==> src/rtl/digit_serial_receiver.sv <==
// Digit-timing receive end: checks the one-hot digit sequence, assembles serial bits
// into a parallel word, and offers each completed word on a valid/ready handshake.
module digit_serial_receiver #(
  parameter int unsigned DIGITS    = 36,
  parameter bit          LSB_FIRST = 1'b1
) (
  input  logic              clk,
  input  logic              rst_n,
  input  logic [DIGITS-1:0] digit_strobe,
  input  logic              serial_in,
  input  logic              enable,
  output logic [DIGITS-1:0] word,
  output logic              word_valid,
  input  logic              word_ready,
  output logic              sync_err,
  output logic              overrun,
  output logic [5:0]        digit_idx
);

  localparam int unsigned   IW   = 6;
  localparam logic [IW-1:0] LAST = IW'(DIGITS - 1);

  typedef enum logic {HUNT, ASM} state_t;

  state_t            state_q, state_d;
  logic [IW-1:0]     exp_q, exp_d;
  logic [DIGITS-1:0] sreg_q, sreg_d;
  logic [DIGITS-1:0] word_q, word_d;
  logic              valid_q, valid_d;
  logic              sync_err_q, sync_err_d;
  logic              overrun_q, overrun_d;

  logic [IW-1:0]     exp_pos;
  logic [DIGITS-1:0] exp_mask, zero_mask, base;
  logic              hit_exp, hit_zero, complete, xfer;

  // Word bit positions for the expected digit and for digit 0
  assign exp_pos   = LSB_FIRST ? exp_q : LAST - exp_q;
  assign exp_mask  = DIGITS'(1) << exp_pos;
  assign zero_mask = LSB_FIRST ? DIGITS'(1) : (DIGITS'(1) << LAST);

  assign hit_exp  = (digit_strobe == (DIGITS'(1) << exp_q));
  assign hit_zero = (digit_strobe == DIGITS'(1));
  assign xfer     = valid_q && word_ready;
  // Digit 0 always starts a fresh word
  assign base     = (exp_q == '0) ? '0 : sreg_q;

  always_ff @(posedge clk or negedge rst_n) begin
    if (!rst_n) begin
      state_q    <= HUNT;
      exp_q      <= '0;
      sreg_q     <= '0;
      word_q     <= '0;
      valid_q    <= 1'b0;
      sync_err_q <= 1'b0;
      overrun_q  <= 1'b0;
    end else begin
      state_q    <= state_d;
      exp_q      <= exp_d;
      sreg_q     <= sreg_d;
      word_q     <= word_d;
      valid_q    <= valid_d;
      sync_err_q <= sync_err_d;
      overrun_q  <= overrun_d;
    end
  end

  always_comb begin
    state_d    = state_q;
    exp_d      = exp_q;
    sreg_d     = sreg_q;
    word_d     = word_q;
    valid_d    = valid_q;
    sync_err_d = 1'b0;
    overrun_d  = 1'b0;
    complete   = 1'b0;

    if (!enable) begin
      state_d = HUNT;
      exp_d   = '0;
      sreg_d  = '0;
    end else if (state_q == ASM && hit_exp) begin
      sreg_d   = serial_in ? (base | exp_mask) : (base & ~exp_mask);
      complete = (exp_q == LAST);
      exp_d    = complete ? '0 : exp_q + IW'(1);
    end else begin
      // A mismatch in ASM is flagged, then the strobe is re-judged as in HUNT
      sync_err_d = (state_q == ASM);
      if (hit_zero) begin
        state_d = ASM;
        exp_d   = IW'(1);
        sreg_d  = serial_in ? zero_mask : '0;
      end else begin
        state_d = HUNT;
        exp_d   = '0;
        sreg_d  = '0;
      end
    end

    // Output holding register: a completion with an unconsumed word is dropped
    if (complete) begin
      if (!valid_q || xfer) begin
        word_d  = sreg_d;
        valid_d = 1'b1;
      end else begin
        overrun_d = 1'b1;
      end
    end else if (xfer) begin
      valid_d = 1'b0;
    end
  end

  assign word       = word_q;
  assign word_valid = valid_q;
  assign sync_err   = sync_err_q;
  assign overrun    = overrun_q;
  assign digit_idx  = exp_q;

endmodule

==> config.mk <==
export PLATFORM = asap7
export DESIGN_NAME = digit_serial_receiver
export DESIGN_NICKNAME = d
export VERILOG_FILES = /design/src/rtl/digit_serial_receiver.sv
export SDC_FILE = /design/constraint.sdc
export NUM_CORES = 1
export LEC_CHECK = 0
export BUFFER_PORTS_ARGS = -buffer_cell BUFx3_ASAP7_75t_R
export CORE_ASPECT_RATIO = 1.2
export CORE_MARGIN = 1
export CORE_UTILIZATION = 53
export CORNER = BC
export DETAILED_ROUTE_END_ITERATION = 8
export PLACE_DENSITY_LB_ADDON = 0.15
export SLEW_MARGIN = 20
export SYNTH_ARGS = -nofsm -noshare
export SYNTH_HDL_FRONTEND = slang
export SYNTH_SLANG_ARGS = --single-unit
==> constraint.sdc <==
# times in ps, capacitances in fF
create_clock -name clk -period 273 [get_ports clk]
set_input_delay 27.3 -clock clk [delete_from_list [all_inputs] [get_ports clk]]
set_output_delay 27.3 -clock clk [all_outputs]
set_load 1 [all_outputs]
==> parameters.txt, run 1 <==
Parameter                              Value

Yosys
  Sequential share of the synthesized area ... 39.4%
  Number of synthesized register bits ... 81
  Post-synthesis cell count ... 584
  Synth Area per Inst ... 0.133 sq um
  Total of warnings raised by yosys ... 1
  Netlist area before placement ... 77.9 sq um
  Distinct cell type count after synthesis ... 35

Detailed routing
  Routed Wire Length ... 2170 um
  Number of remaining DRC errors ... 0
  First-iteration detailed-routing DRC count ... 165
  M4 layer wire length in the routed design ... 299 um
  Total routed wire length on the M2 layer ... 678 um
  Detailed-routing iteration count for the pre-antenna-repair pass ... 4
  Final ANT Viol Nets ... 0
  Routed via count divided by cell count ... 7.20
  Average wire per cell in the routed design ... ~2.3 um
  Total via count in the routed design ... between 6000 and 7000
  Wire length on M3 ... 1090 um

Clocking
  TritonCTS clock tree ... built
  Cts bufs inserted ... 9
  Clock Sink Count ... 81
  Clock Path Buffers ... 2
  H-tree levels ... 3
  Clk root buf ... BUFx4_ASAP7_75t_R
  Worst-skew pair later-pin latency ... 48 ps
  Clock-pin slew reported for the worst setup and hold paths after clock tree synthesis ... 18 ps

GRT
  Wire length of the first global-routing pass ... 3270 um
  Vias in the first global route ... between 6000 and 7000
  Overall overflow remaining after global route ... 0
  All-Layer GR Usage ... 13.2%
  Maximum number of pins on one net before global-route repair ... 48

Worst setup path
  Kind of end point of the critical path ... flip-flop
  Worst Setup Start Kind ... flip-flop
  Setup slack on the worst flop-to-flop path ... -60 ps
  Reg-to-Reg Start ... digit_idx[0]
  Destination of the worst register-to-register timing path ... word[24]
  Data arrival, critical path ... 368 ps
  Data required, critical path ... 308 ps
  Worst Reg-to-Reg Cells ... 12
  Largest fanout of any net on the critical path ... 15
  Type of the setup path with the least slack ... reg -> reg

STA
  Clk_skew ... 3.10 ps
  Unrepaired setup endpoints after global routing ... yes
  Worst Slack Setup Final ... -60.2 ps
  F_max ... 3000 MHz
  Final-report hold violation count ... 0
  Max-slew violation count ... 0
  Worst slew margin relative to its limit ... 64.3%
  Final critical-path share of the clock period ... 122%
  Number of failing setup endpoints in the final timing report ... 81
  Worst-Margin Slew ... 114 ps
  Final critical path time including I/O delays and setup ... 333 ps

Floorplanning
  Number of rows created at floorplan ... 48
  Horizontal die dimension ... between 10 and 15 um
  Chip height ... between 15 and 20 um
  Core region area ... 143 sq um
  # IOs ... 86
  Starting density of the core ... 54.5%
  Die outline area ... 200 sq um

Outcome
  Failing checks ... setup timing
  Status ... complete, but fails checks

Min path
  Class of the most critical hold timing path ... in -> async

Finish
  Combined flip-flop and latch cell area ... 30.7 sq um
  Ant. Diodes ... 0
  Filler instances ... about 720
  Area grow syn2layout ... 37.0%
  Layout net count ... 902
  Final instance count without filler cells ... 961
  Area taken by multi-input logic gates ... approximately 43 sq um
  Share of final-layout standard cells stronger than drive strength 1 ... 46.4%

Power and ir drop
  Leakage ... between 70 and 80 nW
  Worst voltage drop across the vdd grid ... 0.00405 V
  Total power of the final layout ... 0.000658 W
  Power density over cell area ... 6170 mW/mm^2

Placed design
  Gp weighted congestion ... 0.685
  Placed wire-length estimate ... approximately 1700 um
  Post-Place Cells ... 916
  PortBufs ... between 80 and 90

Run
  Max-capacitance violation count ... 0
worst max path at each step:
stage               end  slack (ps)    startpoint
6_report       word[24]         -60  digit_idx[0]
5_1_grt        word[28]         -59  digit_idx[1]
4_1_cts         word[4]         -49  digit_idx[1]
3_5_place_dp    word[4]         -54  digit_idx[2]
3_3_place_gp    word[0]         -50  digit_idx[2]
2_1_floorplan  word[35]         -35  digit_idx[5]
metal layers:
| metal | part of all wire [%] | vias up | GRT usage [%] |
|---|---|---|---|
| M3 | 50 | 641 | 26.5 |
| M6 | 0 | 0 | 0 |
| M5 | 5.1 | 0 | 4.65 |
| M7 | 0 | - | 0 |
| M1 | - | 2513 | - |
| M4 | 14 | 100 | 5.08 |
| M2 | 31 | 3662 | 28.4 |
state kept, by name, summed over array words and instances (netlist names):
register,count
word_valid,1
overrun,1
digit_idx,6
word,36
sync_err,1
sreg_q,35
state_q,1
critical path, stage by stage (launching register included):
cell                     delay (ps)
DFFASRHQNx1_ASAP7_75t_R          44
BUFx6f_ASAP7_75t_R               20
BUFx4f_ASAP7_75t_R               18
OR3x1_ASAP7_75t_R                21
OR3x1_ASAP7_75t_R                25
XNOR2x2_ASAP7_75t_R              21
OR4x1_ASAP7_75t_R                27
OR4x1_ASAP7_75t_R                26
OR5x2_ASAP7_75t_R                40
BUFx6f_ASAP7_75t_R               19
BUFx12f_ASAP7_75t_R              17
NAND2x1_ASAP7_75t_R              12
OA21x2_ASAP7_75t_R               17
power breakdown:
group | internal (W) | total (W) | switching, W
sequential | 0.000302 | 0.000302 | 0.000000000000000215
clock | 0.000121 | 0.000271 | 0.000150
combinational | 0.0000346 | 0.0000846 | 0.0000499
total | 0.000458 | 0.000658 | 0.000200
cell families after synthesis:
group                     synth area share (%)
AOI/OAI and AO/OA                         20.7
xor gates and xnor gates                  2.27
buffers and inverters                     9.59
DFF                                       39.4
other                                   0.0562
and+or+nand+nor                           28.0
repair_timing:
action,CTS,global route
gates resized for setup,6,25
endpoints found under the hold margin,50,1
cloned,3,3
setup buffers,13,8
endpoints found under the setup margin,81,81
hold buffers,2,1
pin swaps,3,6
synthesized netlist by cell type (all sizes together):
cell       count  area share (%)
AOI21         10             1.5
AND3          13             1.5
AOI22          1            0.19
OA21          67             8.8
NOR2          18             2.0
AO22           4            0.67
AND2          48             5.4
AO32          17             2.5
AND4          13             1.7
AO211          1            0.30
AO221          2            0.37
XNOR2         10             2.1
OAI21         24             3.6
NOR3           4            0.82
OAI22          4            0.75
OR5           32             4.8
OR4           21             2.8
TIEHI          1           0.056
OR3           13             1.5
XOR2           1            0.21
DFFASRHQN     81              39
INV           77             4.4
OA211          2            0.30
AO21          15             1.7
AND5           4            0.60
BUF           40             5.2
NAND2         54             6.1
OR2            7            0.79
area by class of cell:
cell class                 count  area share [%]
clock buffer                  13            1.29
clock inverter                 2           0.150
inverter                      77            3.24
multi-input combinational    386            40.2
sequential                    81            28.8
tap                           96            2.62
tie                           81            3.32
timing repair buffer         225            20.4
per-stage QoR:
stage	instance area, sq um	hold slack [ps]	setup slack [ps]	util (%)	setup TNS [ps]
detailed placement	101	41.7	-53.6	70.5	-3440
global placement	101	42.1	-50.2	70.5	-3364
global route	107	4.16	-58.8	74.7	-3789
CTS	104	0.625	-49.5	72.9	-3019
finish	107	1.78	-60.2	74.7	-3700
floorplan	84.2	10.4	-35.1	-	-1831
placed cells by master, fill, tap and decap left out, drive strengths merged:
| cell type | count |
|---|---|
| AND2 | 48 |
| AO211 | 1 |
| AO22 | 4 |
| AND5 | 4 |
| XNOR2 | 10 |
| NOR2 | 18 |
| AND3 | 13 |
| AND4 | 13 |
| AO21 | 15 |
| OA21 | 67 |
| INV | 79 |
| XOR2 | 1 |
| OR5 | 32 |
| OR2 | 7 |
| BUF | 238 |
| AOI21 | 10 |
| OR3 | 13 |
| OR4 | 21 |
| AO32 | 17 |
| OAI22 | 4 |
| NOR3 | 4 |
| TIEHI | 81 |
| OAI21 | 24 |
| NAND2 | 55 |
| AO221 | 2 |
| OA211 | 2 |
| AOI22 | 1 |
| DFFASRHQN | 81 |
Note: power is estimated with default switching activity, not from simulation.
==> inputs of run 2 (changes only) <==
--- a/config.mk
+++ b/config.mk
@@ -16,3 +16,4 @@
 export SYNTH_ARGS = -nofsm -noshare
 export SYNTH_HDL_FRONTEND = slang
 export SYNTH_SLANG_ARGS = --single-unit
+export TNS_END_PERCENT = 1
==> parameters.txt, run 2 (synthesis results as in run 1) <==
Parameter                              Value

Clocking
  TritonCTS clock tree ... built (unchanged)
  Clock-pin slew reported for the worst setup and hold paths after clock tree synthesis ... 21 ps (was 18 ps)
  Clock Path Buffers ... 2 (unchanged)
  Clock Sink Count ... 81 (unchanged)
  Worst-skew pair later-pin latency ... 49 ps (was 48 ps)
  Cts bufs inserted ... 9 (unchanged)
  Clk root buf ... BUFx4_ASAP7_75t_R (unchanged)
  H-tree levels ... 3 (unchanged)

Placed design
  Placed wire-length estimate ... 1640 um (was 1660 um)
  Gp weighted congestion ... 0.642 (was 0.685)
  Post-Place Cells ... 917 (was 916)
  PortBufs ... 85 (unchanged)

GRT
  Overall overflow remaining after global route ... 0 (unchanged)
  All-Layer GR Usage ... 13.1% (was 13.2%)
  Maximum number of pins on one net before global-route repair ... 82 (was 48)
  Vias in the first global route ... 6372 (was 6446)
  Wire length of the first global-routing pass ... 3250 um (was 3270 um)

Worst setup path
  Cell mode on critical path ... BUFx6f_ASAP7_75t_R
  Kind of end point of the critical path ... flip-flop (unchanged)
  Type of the setup path with the least slack ... reg -> reg (unchanged)
  Worst-path cell chain ... BUFx6f -> BUFx6f -> NAND2x1 -> OR4x1 -> AO32x1 -> OR5x1 -> OR4x1 -> OR5x2 -> BUFx6f -> BUFx12f -> NAND2x2 -> OA21x2 (was BUFx6f -> BUFx4f -> OR3x1 -> OR3x1 -> XNOR2x2 -> OR4x1 -> OR4x1 -> OR5x2 -> BUFx6f -> BUFx12f -> NAND2x1 -> OA21x2)
  CP Buf/Inv Count ... 4 (unchanged)
  Cell family with most CP delay ... simple AND/OR/NAND/NOR gates (unchanged)
  Max stage delay on crit path ... 52 ps (was 44 ps)
  Worst Setup Start Kind ... flip-flop (unchanged)
  Crit path max-delay cell type ... DFFASRHQNx1_ASAP7_75t_R (unchanged)
  Largest fanout of any net on the critical path ... 6 (was 15)
  Data arrival, critical path ... 369 ps (was 368 ps)
  Data required, critical path ... 308 ps (about the same)

STA
  Final critical-path share of the clock period ... 122% (about the same)
  Worst Slack Setup Final ... -60.6 ps (was -60.2 ps)
  Worst-Margin Slew ... 233 ps (was 114 ps)
  Final-report hold violation count ... 0 (unchanged)
  Unrepaired setup endpoints after global routing ... yes (unchanged)
  Worst slew margin relative to its limit ... 27.1% (was 64.3%)
  Clk_skew ... 3.96 ps (was 3.10 ps)
  Final critical path time including I/O delays and setup ... 334 ps (was 333 ps)
  Max-slew violation count ... 0 (unchanged)
  Setup tns final ... -3089 ps (was -3700 ps)
  F_max ... 3000 MHz (about the same)
  Number of failing setup endpoints in the final timing report ... 81 (unchanged)

Detailed routing
  Routed via count divided by cell count ... 7.26 (was 7.20)
  Detailed-routing iteration count for the pre-antenna-repair pass ... 4 (unchanged)
  First-iteration detailed-routing DRC count ... 173 (was 165)
  Average wire per cell in the routed design ... 2.25 um (was 2.26 um)
  Number of remaining DRC errors ... 0 (unchanged)
  Total via count in the routed design ... 6916 (unchanged)
  Final ANT Viol Nets ... 0 (unchanged)
  Routed Wire Length ... 2140 um (was 2170 um)

Finish
  Ant. Diodes ... 0 (unchanged)
  Share of final-layout standard cells stronger than drive strength 1 ... 45.4% (was 46.4%)
  Layout net count ... 894 (was 902)
  Final core area utilization ... 72.4% (was 74.7%)
  Final instance count without filler cells ... 952 (was 961)
  Area grow syn2layout ... 32.8% (was 37.0%)
  Max FFs per register ... 36 (unchanged)
  Leading cell types in the layout, fill and taps excluded ... 185 x BUFx3_ASAP7_75t_R, 81 x DFFASRHQNx1_ASAP7_75t_R, 81 x TIEHIx1_ASAP7_75t_R (was 193 x BUFx3_ASAP7_75t_R, 81 x DFFASRHQNx1_ASAP7_75t_R, 81 x TIEHIx1_ASAP7_75t_R)
  Most common cell after layout, fill and taps aside ... BUFx3_ASAP7_75t_R (unchanged)

Min path
  Class of the most critical hold timing path ... in -> async (unchanged)

Floorplanning
  Horizontal die dimension ... 13.1 um (unchanged)
  # IOs ... 86 (unchanged)
  Starting density of the core ... 54.5% (unchanged)
  Core region area ... 143 sq um (unchanged)
  Number of rows created at floorplan ... 48 (unchanged)
  Die outline area ... 200 sq um (unchanged)
  Chip height ... 15.3 um (unchanged)

Power and ir drop
  Power density over cell area ... 6400 mW/mm^2 (was 6170 mW/mm^2)
  Worst voltage drop across the vdd grid ... 0.00400 V (was 0.00405 V)
  Leakage ... 75.8 nW (was 79.5 nW)
  Total power of the final layout ... 0.000662 W (was 0.000658 W)

Outcome
  Failing checks ... setup timing (unchanged)
  Status ... complete, but fails checks (unchanged)

Run
  Max-capacitance violation count ... 0 (unchanged)
## run 2: cell types whose count changed in the layout (fill, tap and decap cells not counted), moves of 2 or more
cell,previous run,this run
AND2x4_ASAP7_75t_R,34,0
AND4x1_ASAP7_75t_R,13,11
BUFx2_ASAP7_75t_R,7,5
AND2x2_ASAP7_75t_R,14,48
BUFx3_ASAP7_75t_R,193,185
NAND2x2_ASAP7_75t_R,14,8
AND4x2_ASAP7_75t_R,0,2
NAND2x1_ASAP7_75t_R,41,46
## run 2: per-layer routing
| metal | wire length, um | up-vias | global-route usage, % |
|---|---|---|---|
| M4 | 298 | 124 | 3.75 |
| M5 | 133 | 0 | 5.35 |
| M2 | 662 | 3663 | 28.7 |
| M1 | - | 2495 | - |
| M6 | 0 | 0 | 0 |
| M7 | 0 | - | 0 |
| M3 | 1050 | 634 | 26.4 |
## run 2: worst paths after layout
path	from	endpoint	slack (ps)	cells after the start
max in group asynchronous	rst_n	sreg_q[9]	213	1
hold / removal	rst_n	word[21]	0.3	1
min in group clk	enable	sync_err	12	4
setup / recovery	digit_idx[0]	word[28]	-61	12
hold reg to reg	word[11]	word[11]	48	2
setup reg to reg	digit_idx[0]	word[28]	-61	12
## run 2: layout make-up
class / instances / area, sq um
clock inverter: 4 / 0.350
tie: 81 / 3.54
multi-input combinational: 385 / 40.4
inverter: 77 / 3.47
fill: 742 / 39.3
clock buffer: 10 / 1.15
timing repair buffer: 218 / 21.0
tap: 96 / 2.80
sequential: 81 / 30.7
## run 2: timing repair
| item | in CTS | in global routing |
|---|---|---|
| endpoints found under the setup margin | 81 | 81 |
| gates resized for setup | 29 | 7 |
| gates cloned | 5 | 0 |
| pin swaps | 13 | 15 |
| setup buffers | 9 | 3 |
| hold buffers | 3 | 1 |
| endpoints found under the hold margin | 4 | 1 |
## run 2: power by group
part	internal, W	switching, W	total [W]
logic	0.0000349	0.0000504	0.0000854
registers	0.000302	0.000000000000000304	0.000302
clock network	0.000113	0.000162	0.000275
## run 2: stage by stage
stage	cell area (sq um)	setup WS, ps	hold slack [ps]
after detailed placement	98.3	-53.2	42.0
after global routing	103	-61.3	3.33
after floorplan	81.7	-35.6	10.4
final	103	-60.6	0.257
after global placement	98.3	-48.4	41.8
after CTS	103	-50.3	1.09
==> inputs of run 3 (changes only) <==
--- a/config.mk
+++ b/config.mk
@@ -11,6 +11,7 @@
 export CORE_UTILIZATION = 53
 export CORNER = BC
 export DETAILED_ROUTE_END_ITERATION = 8
+export HOLD_SLACK_MARGIN = 10.0
 export PLACE_DENSITY_LB_ADDON = 0.15
 export SLEW_MARGIN = 20
 export SYNTH_ARGS = -nofsm -noshare
==> parameters.txt, run 3 (synthesis results as in run 1) <==
Parameter                              Value

STA
  Max-slew violation count ... 0 (unchanged)
  Final-report hold violation count ... 0 (unchanged)
  Unrepaired setup endpoints after global routing ... yes (unchanged)
  Worst-Margin Slew ... 231 ps (was 233 ps)
  Clk_skew ... 4.19 ps (was 3.96 ps)
  Number of failing setup endpoints in the final timing report ... 81 (unchanged)
  Worst slew margin relative to its limit ... 27.9% (was 27.1%)
  Setup tns final ... -3118 ps (was -3089 ps)
  Worst Slack Setup Final ... -58.7 ps (was -60.6 ps)
  Final critical-path share of the clock period ... 121% (was 122%)
  F_max ... 3010 MHz (was 3000 MHz)
  Worst hold slack across all endpoints ... 12.1 ps (was 0.257 ps)
  Final critical path time including I/O delays and setup ... 332 ps (was 334 ps)

Clocking
  Clock-pin slew reported for the worst setup and hold paths after clock tree synthesis ... 21 ps (about the same)
  TritonCTS clock tree ... built (unchanged)
  Clk root buf ... BUFx4_ASAP7_75t_R (unchanged)
  Cts bufs inserted ... 9 (unchanged)
  Worst-skew pair later-pin latency ... 49 ps (about the same)
  H-tree levels ... 3 (unchanged)
  Clock Path Buffers ... 2 (unchanged)
  Clock Sink Count ... 81 (unchanged)

Finish
  Final std cell area, no fill ... 103 sq um (unchanged)
  Layout net count ... 894 (unchanged)
  Max FFs per register ... 36 (unchanged)
  Ant. Diodes ... 0 (unchanged)
  Share of final-layout standard cells stronger than drive strength 1 ... 45.4% (unchanged)
  Most common cell after layout, fill and taps aside ... BUFx3_ASAP7_75t_R (unchanged)
  Area grow syn2layout ... 32.8% (unchanged)
  Leading cell types in the layout, fill and taps excluded ... 185 x BUFx3_ASAP7_75t_R, 81 x DFFASRHQNx1_ASAP7_75t_R, 81 x TIEHIx1_ASAP7_75t_R (unchanged)

GRT
  Wire length of the first global-routing pass ... 3250 um (about the same)
  All-Layer GR Usage ... 13.1% (about the same)
  Vias in the first global route ... 6374 (was 6372)
  Overall overflow remaining after global route ... 0 (unchanged)
  Maximum number of pins on one net before global-route repair ... 82 (unchanged)

Worst setup path
  Worst-path cell chain ... BUFx6f -> BUFx6f -> NAND2x1 -> OR4x1 -> AO32x1 -> OR5x1 -> OR4x1 -> OR5x2 -> BUFx6f -> BUFx12f -> NAND2x2 -> OA21x2 (unchanged)
  Worst Reg-to-Reg Cells ... 12 (unchanged)
  Cell mode on critical path ... BUFx6f_ASAP7_75t_R (unchanged)
  Crit path max-delay cell type ... DFFASRHQNx1_ASAP7_75t_R (unchanged)
  Data required, critical path ... 308 ps (about the same)
  Data arrival, critical path ... 367 ps (was 369 ps)
  Worst Setup Start Kind ... flip-flop (unchanged)
  Worst setup path start ... digit_idx[0] (unchanged)
  Destination of the worst register-to-register timing path ... word[28] (unchanged)
  Reg-to-Reg Start ... digit_idx[0] (unchanged)
  Type of the setup path with the least slack ... reg -> reg (unchanged)
  Kind of end point of the critical path ... flip-flop (unchanged)
  Largest fanout of any net on the critical path ... 6 (unchanged)
  Max stage delay on crit path ... 52 ps (about the same)
  Setup slack on the worst flop-to-flop path ... -59 ps (was -61 ps)
  Capture point of the worst path ... word[28] (unchanged)

Placed design
  Gp weighted congestion ... 0.642 (unchanged)
  Post-DP Area ... 98.3 sq um (unchanged)
  Placed wire-length estimate ... 1640 um (unchanged)
  PortBufs ... 85 (unchanged)

Power and ir drop
  Total power of the final layout ... 0.000663 W (was 0.000662 W)
  Leakage ... 75.8 nW (unchanged)
  Worst voltage drop across the vdd grid ... 0.00400 V (about the same)
  Power density over cell area ... 6410 mW/mm^2 (was 6400 mW/mm^2)

Floorplanning
  Horizontal die dimension ... 13.1 um (unchanged)
  Chip height ... 15.3 um (unchanged)
  Starting density of the core ... 54.5% (unchanged)
  Number of rows created at floorplan ... 48 (unchanged)
  Die outline area ... 200 sq um (unchanged)
  Core region area ... 143 sq um (unchanged)
  # IOs ... 86 (unchanged)

Detailed routing
  Average wire per cell in the routed design ... 2.25 um (about the same)
  Number of remaining DRC errors ... 0 (unchanged)
  Final ANT Viol Nets ... 0 (unchanged)
  Wire length on M3 ... 1050 um (about the same)
  Routed via count divided by cell count ... 7.28 (was 7.26)
  Detailed-routing iteration count for the pre-antenna-repair pass ... 4 (unchanged)
  Total routed wire length on the M2 layer ... 646 um (was 662 um)
  Routed Wire Length ... 2140 um (about the same)
  First-iteration detailed-routing DRC count ... 165 (was 173)
  M4 layer wire length in the routed design ... 310 um (was 298 um)
  Total via count in the routed design ... 6935 (was 6916)

Outcome
  Failing checks ... setup timing (unchanged)
  Status ... complete, but fails checks (unchanged)

Min path
  Class of the most critical hold timing path ... in -> async (unchanged)

Run
  Max-capacitance violation count ... 0 (unchanged)
==> run 3: layer usage <==
layer	GRT usage [%]	share of wire, %
M6	0	0
M5	5.35	6.1
M7	0	0
M2	28.7	30
M3	26.4	49
M4	3.75	14
==> run 3: worst min path at each step <==
stage | from | to | slack [ps]
after detailed placement | enable | digit_idx[0] | 42
after global routing | word_ready | overrun | 11
final | rst_n | word[21] | 12
after global placement | enable | digit_idx[0] | 42
after CTS | word_ready | overrun | 13
after floorplan | rst_n | digit_idx[0] | 10
==> run 3: timing repair <==
action / in CTS / in global routing
setup buffers: 9 / 3
endpoints found under the setup margin: 81 / 81
pin swaps: 13 / 15
hold buffers: 3 / 1
endpoints found under the hold margin: 6 / 3
gates resized for setup: 29 / 7
cloned: 5 / 0
==> run 3: area by class of cell <==
cell class | count | area [sq um]
Fill cell | 744 | 39.3
Multi-Input combinational cell | 385 | 40.4
Inverter | 77 | 3.47
Tap cell | 96 | 2.80
Sequential cell | 81 | 30.7
Timing Repair Buffer | 218 | 21.0
Clock buffer | 10 | 1.15
Clock inverter | 4 | 0.350
Tie cell | 81 | 3.54
==> run 3: where the power goes <==
group,total (W),internal (W),switching (W)
logic,0.0000854,0.0000349,0.0000504
registers,0.000302,0.000302,0.000000000000000303
clock network,0.000275,0.000113,0.000162
total,0.000663,0.000450,0.000213
==> run 3: critical path, delay by kind of cell, from the launching register on <==
| kind | cells | cell delay, ps |
|---|---|---|
| AO/OA/AOI/OAI | 2 | 43 |
| AND/OR/NAND/NOR | 6 | 146 |
| buffers and inverters | 4 | 67 |
| flip-flops | 1 | 52 |
==> run 3: stage by stage <==
stage | setup WS (ps) | utilization (%) | cells
global placement | -48.4 | 68.8 | 917
CTS | -50.3 | 72.0 | 948
floorplan | -35.6 | - | 664
detailed placement | -53.2 | 68.8 | 917
finish | -58.7 | 72.4 | 952
global route | -61.3 | 72.4 | 952
